==> src/rtl/sr_pkg.sv <==
// Shared mode encodings and width helpers for the universal shift register.
// Optional fault-injection ports are enabled with SR_SABOTEUR_EN (see top).
package sr_pkg;

    localparam int unsigned MODE_W = 3;

    localparam logic [MODE_W-1:0] MODE_HOLD = 3'b000;
    localparam logic [MODE_W-1:0] MODE_SHL  = 3'b001;
    localparam logic [MODE_W-1:0] MODE_SHR  = 3'b010;
    localparam logic [MODE_W-1:0] MODE_ROL  = 3'b011;
    localparam logic [MODE_W-1:0] MODE_ROR  = 3'b100;
    localparam logic [MODE_W-1:0] MODE_LOAD = 3'b101;

    // Bits needed to count from 0 up to and including max_val.
    function automatic int unsigned cnt_width(input int unsigned max_val);
        return $clog2(max_val + 1);
    endfunction

endpackage

==> src/rtl/sr_sat_counter.sv <==
// Saturating fill counter: clear, load-to-max, increment stopping at MAX.
module sr_sat_counter #(
    parameter int unsigned MAX = 8,
    parameter int unsigned W   = 4
) (
    input  logic         clk,
    input  logic         rst_n,
    input  logic         clr,
    input  logic         inc,
    input  logic         load_max,
    output logic [W-1:0] cnt,
    output logic         full
);

    localparam logic [W-1:0] MAX_VAL = W'(MAX);

    logic [W-1:0] cnt_q;

    // Clear dominates load, load dominates increment.
    always_ff @(posedge clk or negedge rst_n) begin
        if (!rst_n) begin
            cnt_q <= '0;
        end else if (clr) begin
            cnt_q <= '0;
        end else if (load_max) begin
            cnt_q <= MAX_VAL;
        end else if (inc && (cnt_q != MAX_VAL)) begin
            cnt_q <= cnt_q + W'(1);
        end
    end

    assign cnt  = cnt_q;
    assign full = (cnt_q == MAX_VAL);

endmodule

==> src/rtl/universal_shift_register.sv <==
// Universal shift register: shift/rotate/load with a saturating fill counter.
// Define SR_SABOTEUR_EN to add combinational output bit-flip injection ports.
module universal_shift_register
    import sr_pkg::*;
#(
    parameter int unsigned WIDTH = 8,
    localparam int unsigned CNT_W = cnt_width(WIDTH)
) (
    input  logic              i_CLK,
    input  logic              i_RST_N,
    input  logic              i_CLR,
    input  logic              i_EN,
    input  logic [MODE_W-1:0] i_MODE,
    input  logic              i_SI,
    input  logic [WIDTH-1:0]  i_PDATA,
`ifdef SR_SABOTEUR_EN
    input  logic              i_SAB_EN,
    input  logic [WIDTH-1:0]  i_SAB_MASK,
`endif
    output logic [WIDTH-1:0]  o_DATA,
    output logic              o_SO_MSB,
    output logic              o_SO_LSB,
    output logic [CNT_W-1:0]  o_CNT,
    output logic              o_FULL
);

    logic [WIDTH-1:0] data_q;
    logic [WIDTH-1:0] data_view;
    logic             is_shift;
    logic             is_load;

    // Data register; modes 110/111 fall into the hold default.
    always_ff @(posedge i_CLK or negedge i_RST_N) begin
        if (!i_RST_N) begin
            data_q <= '0;
        end else if (i_CLR) begin
            data_q <= '0;
        end else if (i_EN) begin
            case (i_MODE)
                MODE_SHL:  data_q <= {data_q[WIDTH-2:0], i_SI};
                MODE_SHR:  data_q <= {i_SI, data_q[WIDTH-1:1]};
                MODE_ROL:  data_q <= {data_q[WIDTH-2:0], data_q[WIDTH-1]};
                MODE_ROR:  data_q <= {data_q[0], data_q[WIDTH-1:1]};
                MODE_LOAD: data_q <= i_PDATA;
                default:   data_q <= data_q;
            endcase
        end
    end

    assign is_shift = i_EN && ((i_MODE == MODE_SHL) || (i_MODE == MODE_SHR));
    assign is_load  = i_EN && (i_MODE == MODE_LOAD);

    sr_sat_counter #(
        .MAX (WIDTH),
        .W   (CNT_W)
    ) u_cnt (
        .clk      (i_CLK),
        .rst_n    (i_RST_N),
        .clr      (i_CLR),
        .inc      (is_shift),
        .load_max (is_load),
        .cnt      (o_CNT),
        .full     (o_FULL)
    );

    // Fault injection corrupts only the visible view, never the stored state.
`ifdef SR_SABOTEUR_EN
    assign data_view = data_q ^ (i_SAB_EN ? i_SAB_MASK : '0);
`else
    assign data_view = data_q;
`endif

    assign o_DATA   = data_view;
    assign o_SO_MSB = data_view[WIDTH-1];
    assign o_SO_LSB = data_view[0];

endmodule

==> config.mk <==
export PLATFORM = ihp-sg13g2
export DESIGN_NAME = universal_shift_register
export DESIGN_NICKNAME = d
export VERILOG_FILES = /design/src/rtl/sr_pkg.sv /design/src/rtl/sr_sat_counter.sv /design/src/rtl/universal_shift_register.sv
export SDC_FILE = /design/constraint.sdc
export NUM_CORES = 1
export LEC_CHECK = 0
export ABC_AREA = 1
export BUFFER_PORTS_ARGS = -buffer_cell sg13g2_buf_2
export CELL_PAD_IN_SITES_DETAIL_PLACEMENT = 0
export CELL_PAD_IN_SITES_GLOBAL_PLACEMENT = 1
export CORE_UTILIZATION = 38
export CTS_BUF_LIST = sg13g2_buf_4 sg13g2_buf_8
export DETAILED_ROUTE_END_ITERATION = 8
export GPL_TIMING_DRIVEN = 0
export PLACE_DENSITY = 0.82
export SLEW_MARGIN = 15
export SYNTH_ARGS = -nofsm -noshare
export SYNTH_HDL_FRONTEND = slang
export SYNTH_SLANG_ARGS = --single-unit
export TNS_END_PERCENT = 20
==> constraint.sdc <==
create_clock -name i_CLK -period 1.05 [get_ports i_CLK]
set_input_delay 0.1575 -clock i_CLK [delete_from_list [all_inputs] [get_ports i_CLK]]
set_output_delay 0.1575 -clock i_CLK [all_outputs]
set_load 0.05 [all_outputs]
Word level (Yosys, flattened, before mapping) --
Cells that the tools add are included. Widths: inputs -> output; s select.
Word-level totals: bits in latches 0, output and inout bits 15, bits in read-only memories 0, memories 0, logic and storage cells 24, RAM bits 0, bits in registers 12, bits of input ports 16
Cells by class: $lt $le $gt $ge 0, shift-type cells 0, reductions and logical operators 8, add/subtract/negate cells 1, muxes and demuxes 6, div/mod/pow operators 0, bitwise logic cells 0, $mul 0, eq/ne operators 7
Operators with widths (count):
- $pmux 8 s5 | 1
- $mux 8 | 2
- $mux 4 | 3
- $eq 3x2->1 const B | 2
- $eq 3x3->1 const B | 2
- $reduce_bool 6->1 | 1
- $add 4x1->4 const B | 1
- $eq 4x4->1 const B | 1
- $ne 4x4->1 const B | 1
- $eq 3x1->1 const B | 1
- $logic_and 1x1->1 | 3
- $reduce_bool 3->1 | 1
- $reduce_and 2->1 | 1
- $reduce_bool 2->1 | 1
- $logic_or 1x1->1 | 1

Longest topological paths before layout --
Gate-level depths: netlist of run 1.
word-level depth 7, mapped depth 8, gate-level depth less buffers 8

Cells and area by module --
From an unflattened synthesis of run 1, not the netlist that was laid out.
Unflattened totals: cell total of the unflattened synthesis 128, area, all modules 1587.6 µm²
By module, submodules not included:
- universal_shift_register | seq. area each 391.9 µm², area each 1114.0 µm², times used 1, cells an instance 95
- sr_sat_counter | seq. area each 196.0 µm², area each 473.6 µm², times used 1, cells an instance 33

Worst setup path before layout of run 1 --
OpenSTA, ideal clock, no wires.
kind reg-to-reg, from reg u_cnt.cnt_q[3], in the netlist u_cnt.cnt[3], to reg u_cnt.cnt_q[2], in the netlist u_cnt.cnt[2], clock period less this slack 0.966 ns, arrival time 0.848 ns, path buffers 0, path slack 0.084 ns, setup time 0.118 ns, stages on the path, launching flop included 9, required time 0.932 ns, path through dfrbpq_1 > inv_1 > nor2_1 > a21oi_1 > nand2_1 > nand2_1 > inv_1 > nand2_1 > nand2_1
On the way: cells in the longest elaborated chain, start to end 3
Ends and longest elaborated chain:
- start: declaration | line sr_sat_counter.sv:17 | logic [W-1:0] cnt_q;
- start signal: assignment | line sr_sat_counter.sv:28 | cnt_q <= cnt_q + W'(1);
- $ne 4x4->1 | line sr_sat_counter.sv:27 | end else if (inc && (cnt_q != MAX_VAL)) begin
- $logic_and 1x1->1 | line sr_sat_counter.sv:27
- $reduce_bool 3->1 (no line)
No other way between the ends. A chain may end at the register's enable or synchronous reset.

Worst setup path in the final report of run 1 --
from in i_MODE[0], to reg data_q[4], in the netlist o_DATA[4]
On the way: cells in the longest elaborated chain, start to end 4, elaborated cells between the ends (all ways) 10, those cells by class eq/ne: 5; mux: 3; reduce/logical: 2
Ends and longest elaborated chain:
- start: declaration | line universal_shift_register.sv:13 | input logic [MODE_W-1:0] i_MODE,
- $eq 3x3->1 (tied with other cells) | line universal_shift_register.sv:39 | case (i_MODE)
- $pmux 8 s5 | line universal_shift_register.sv:39
- $mux 8 | line universal_shift_register.sv:38 | end else if (i_EN) begin
- $mux 8 | line universal_shift_register.sv:36 | end else if (i_CLR) begin
- end signal: assignment | line universal_shift_register.sv:40 | MODE_SHL: data_q <= {data_q[WIDTH-2:0], i_SI};
- end signal: assignment | line universal_shift_register.sv:41 | MODE_SHR: data_q <= {i_SI, data_q[WIDTH-1:1]};
- end signal: assignment | line universal_shift_register.sv:42 | MODE_ROL: data_q <= {data_q[WIDTH-2:0], data_q[WIDTH-1]};
- end: declaration | line universal_shift_register.sv:27 | logic [WIDTH-1:0] data_q;
Parallel ways exist; a longest one is shown, timed or not. The select of a mux whose other input is x is not followed.

==> results.ini, run 1 <==
[clock_network]
cts_sinks=12
htree_levels=1
clk_path_buf_depth=2
clkTransAtPathRegs_ps=40
root_buffer=buf_4
holdBufCountCts=0
cts_tree=built
clk_latency_ps=170
numCtsBuffers=3

[sta]
slew_headroom_pct=90.4
finalCritPeriodShare_pct=93.4
finalHoldViolations=0
drv_fanout=0
max_freq_mhz=1020
period_needed_ps=981
finalSetupViolCount=0
fin_tns_setup_ps=0
fin_skew_ps=2.34
worst_hold_slack_ps=226
finalMaxSlewViolations=0
worstMarginPinSlew_ps=241

[final_layout]
seq_area_sq_um=588
layout.nets=185
drive_gt1_share_pct=24.6
final_cells=167
utilization_pct=51.1
multiInputGateArea_sq_um=844
syn2layout_area_growth_pct=27.5
fill_cells=249
insertedDiodeCount=0
finalInstanceArea_sq_um=1930
final_common_cell=nand2_1
mostFrequentLayoutCells=nand2_1 (43), nand3_1 (32), buf_2 (30)

[die]
num_rows=16
dieHeight_um=98.1
start_util_pct=40.0
io_pins=31
coreArea_sq_um=3770
dieArea_sq_um=9620
n_tap_cell=0
fp.dieW_um=98.1

[placement]
gp_congestion=0.503
port-buffer-count=30
placed_cell_area_sq_um=1830
dp_hpwl_mm=2.69
placed_cells=162

[yosys]
synth_area_per_cell_sq_um=12.0
ys_ff_latch=12
netlist_instances=126
synth_area_sq_um=1510
ys_warn_count=1
synth_fp_nets=142
ys_types=16
synth_area_leaders=dfrbpq_1 (39%), nand2_1 (21%), nand3_1 (19%)
synth_top_area_share_pct=38.9
synth-seq-area-share_pct=38.9
yosys.area.top_type=dfrbpq_1

[grt]
grt_max_degree=9
globalRouteTotalUtil_pct=5.37
antenna_found_initial=0
grt_overflow=0
first_global_vias=959
grt_pass1_wl_mm=5.68

[power]
cellLeakagePower_nw=121
power.density_nw_per_um2=549
irDropWorstVdd_mv=5.99

[setup_path]
slowest_delay_ps=100
path_max_fanout=8
crit_required_ps=1100
critPathCaptureType=register
crit_top_cell=buf_4
cp_slowest_cell=buf_4
timing.critical_path.buf_inv=6
crit_type=input port to register
worst-endpoint-arrival_ps=1040
cp_top_family=buffers and inverters
cp_cell_sequence=buf_2 -> inv_1 -> buf_4 -> nor3_1 -> o21ai_1 -> buf_4 -> buf_4 -> nor2_2 -> buf_8 -> nand2_1 -> nand2_1
crit_path_start_kind=input port

[detailed_routing]
via_count=900
vias_per_cell=5.39
drt_wl_total_mm=3.45
wl_per_cell_um=20.7
drt_iter0_markers=57
ant_nets=0
route.detailed.drc=0
drt_first_pass_iters=4

[job]
cap_violations=0

[min_path]
min_path_type=input port to register

[outcome]
outcome=completed

tightest hold or removal path: cells and delay by family:
| family | cells | cell delay (ps) |
|---|---|---|
| buffers and inverters | 2 | 110 |
| AND/OR/NAND/NOR | 2 | 90 |
power by group:
group / internal, mW / switching, mW / total, mW
Combinational: 0.0754 / 0.124 / 0.200
Clock: 0.105 / 0.0978 / 0.203
Sequential: 0.641 / 0.0142 / 0.655
Total: 0.822 / 0.236 / 1.06
stage by stage:
stage          power [mW]  worst slack, ps
2_1_floorplan       0.775             84.2
3_3_place_gp        0.843             -212
3_5_place_dp        0.851             -347
4_1_cts              1.06            0.280
5_1_grt              1.10            -3.42
6_report             1.06             69.2
sequential cells by signal (all words and copies together) (netlist names):
name       count
o_DATA         8
u_cnt.cnt      4
Yosys cell counts:
master and count:
nand3_1 32, nor2_2 1, nand2b_1 1, dfrbpq_1 12, nand2_2 1, nand2_1 44
o21ai_1 1, inv_1 10, xor2_1 2, nor3_1 1, nor2_1 9, a21oi_1 2
xnor2_1 1, nor2b_1 6, buf_4 1, buf_1 2
cell families after synthesis:
logic type	Yosys count	synth area share (%)
buf+inv	13	5.52
flops	12	38.9
xor+xnor	3	2.88
simple gates	95	50.9
compound gates	3	1.80
final timing paths:
path | depth (start not counted) | from | slack [ps] | end
setup / recovery | 11 | i_MODE[0] | 70 | o_DATA[4]
hold reg to reg | 2 | u_cnt.cnt[3] | 330 | u_cnt.cnt[3]
min in group asynchronous | 2 | i_RST_N | 300 | u_cnt.cnt[3]
setup reg to reg | 8 | u_cnt.cnt[3] | 180 | u_cnt.cnt[3]
max in group asynchronous | 2 | i_RST_N | 610 | o_DATA[5]
hold / removal | 4 | i_CLR | 230 | o_DATA[5]
final cells by class:
cell class              count  area share, %
multi-input cells         101           43.8
plain buffers               3           1.51
clock buffers               3           2.26
flip-flops and latches     12           30.5
inverters                  10           2.82
repair buffers             38           19.1
what timing repair did:
action | in CTS | in global routing
endpoints found under the setup margin | 8 | 10
pin swaps | 1 | 1
cloned | 0 | 0
setup buffers | 1 | 1
hold endpoints to repair | 0 | 0
gates resized for setup | 4 | 3
layer usage:
| layer | track usage, % | wire length, um | up-vias |
|---|---|---|---|
| Metal1 | - | - | 501 |
| Metal4 | 0 | 35 | 0 |
| Metal2 | 13.5 | 1790 | 385 |
| Metal5 | 0 | 0 | - |
| Metal3 | 8.55 | 1630 | 14 |
Power figures use the tool's default switching activity.
==> run 2, diff against run 1 <==
--- a/config.mk
+++ b/config.mk
@@ -13,7 +13,7 @@
 export CTS_BUF_LIST = sg13g2_buf_4 sg13g2_buf_8
 export DETAILED_ROUTE_END_ITERATION = 8
 export GPL_TIMING_DRIVEN = 0
-export PLACE_DENSITY = 0.82
+export PLACE_DENSITY_LB_ADDON = 0.1
 export SLEW_MARGIN = 15
 export SYNTH_ARGS = -nofsm -noshare
 export SYNTH_HDL_FRONTEND = slang
==> run 2 against run 1 <==
Design area increased by 0.38%. Via count rose by 2.0%. Clock-buffer cell count unchanged. Worst setup slack improved by 10 ps. Sequential share of layout area decreased by 0.11 points. Register-to-register slack worse by 50 ps. Critical path depth shrank 1.
==> results.ini, run 2 (synthesis results as in run 1) <==
[final_layout]
final_common_cell=nand2_1
insertedDiodeCount=0
drive_gt1_share_pct=24.9
syn2layout_area_growth_pct=28.0
fill_cells=245
layout.nets=187
mostFrequentLayoutCells=nand2_1 (43), nand3_1 (32), buf_2 (31)
largest_reg_flops=8

[die]
num_rows=16
start_util_pct=40.0
n_tap_cell=0
dieHeight_um=98.1
coreArea_sq_um=3770
dieArea_sq_um=9620
fp.dieW_um=98.1
io_pins=31

[power]
cellLeakagePower_nw=119
irDropWorstVdd_mv=7.45
power.density_nw_per_um2=545

[clock_network]
htree_levels=1
cts_sinks=12
holdBufCountCts=0
numCtsBuffers=3
root_buffer=buf_4
clk_path_buf_depth=2
clkTransAtPathRegs_ps=40
cts_tree=built
clk_latency_ps=170

[detailed_routing]
drt_wl_total_mm=3.54
drt_iter0_markers=45
vias_per_cell=5.43
drt_first_pass_iters=4
ant_nets=0
via_count=918
wl_per_cell_um=20.9
route.detailed.drc=0

[sta]
drv_fanout=0
finalMaxSlewViolations=0
finalCritPeriodShare_pct=92.4
grt_setup_unrepaired=no
period_needed_ps=971
fin_tns_setup_ps=0
worst_hold_slack_ps=226
max_freq_mhz=1030
worstMarginPinSlew_ps=229
slew_headroom_pct=90.9
finalHoldViolations=0
finalSetupViolCount=0
fin_skew_ps=0.253

[setup_path]
crit_path_start_kind=input port
crit_required_ps=1100
critPathCaptureType=register
crit_type=input port to register
worst-endpoint-arrival_ps=1020
path_max_fanout=8

[grt]
antenna_found_initial=0
grt_pass1_wl_mm=5.57
grt_max_degree=9
first_global_vias=923
grt_overflow=0
globalRouteTotalUtil_pct=5.30

[min_path]
min_path_type=input port to register

[placement]
port-buffer-count=30
dp_hpwl_mm=2.83
gp_congestion=0.476

[job]
cap_violations=0

[outcome]
outcome=completed

-- run 2: cell types whose count changed in the layout (fill, tap and decap cells not counted), sizes merged --
cell,before,now
buf,44,46
-- run 2: metrics by stage --
stage / total power [mW] / cell area, sq um / cells / setup WS [ps] / utilization, %
6_report: 1.05 / 1930 / 169 / 79.3 / 51.2
5_1_grt: 1.09 / 1930 / 169 / 1.11 / 51.2
4_1_cts: 1.05 / 1890 / 166 / 4.28 / 50.2
3_5_place_dp: 0.850 / 1830 / 162 / -298 / 48.4
3_3_place_gp: 0.843 / 1780 / 156 / -195 / 47.3
2_1_floorplan: 0.775 / 1510 / 126 / 84.2 / -
-- run 2: area by class of cell --
| cell class | count | area, sq um | area share (%) |
|---|---|---|---|
| multi-input combinational | 101 | 851 | 44.0 |
| clock buffer | 3 | 43.5 | 2.25 |
| sequential | 12 | 588 | 30.4 |
| inverter | 10 | 54.4 | 2.81 |
| buffer | 3 | 29.0 | 1.50 |
| timing repair buffer | 40 | 368 | 19.0 |
-- run 2: what timing repair did --
item / in CTS / in global routing
resized for setup: 5 / 4
cloned: 0 / 0
setup buffers: 1 / 3
endpoints found under the setup margin: 8 / 8
pin swaps: 1 / 5
-- run 2: power by group --
part | internal, mW | total [mW] | switching, mW
clock | 0.105 | 0.197 | 0.0915
sequential | 0.642 | 0.656 | 0.0143
combinational | 0.0750 | 0.201 | 0.126
-- run 2: final timing paths --
check	from	endpoint	slack (ps)	depth (start not counted)
worst max-delay path	i_MODE[0]	o_DATA[3]	80	10
worst max register to register	u_cnt.cnt[0]	u_cnt.cnt[2]	130	7
worst min register to register	u_cnt.cnt[3]	u_cnt.cnt[3]	330	2
worst min-delay path	i_CLR	o_DATA[6]	230	4
min in group asynchronous	i_RST_N	u_cnt.cnt[0]	300	2
max in group asynchronous	i_RST_N	o_DATA[4]	610	2
-- run 2: layer usage --
metal / GRT usage [%] / vias up / wire length, um
Metal5: 0 / - / 0
Metal4: 0 / 0 / 19
Metal3: 8.70 / 6 / 1670
Metal2: 13.0 / 410 / 1850
Metal1: - / 502 / -
-- run 2: worst max-delay path: stages --
cell and delay (ps):
buf_2 90, inv_1 50, buf_4 100, nor3_2 80
o21ai_1 70, buf_4 80, buf_4 90, nor2_2 160
nand2_1 100, nand2_1 40
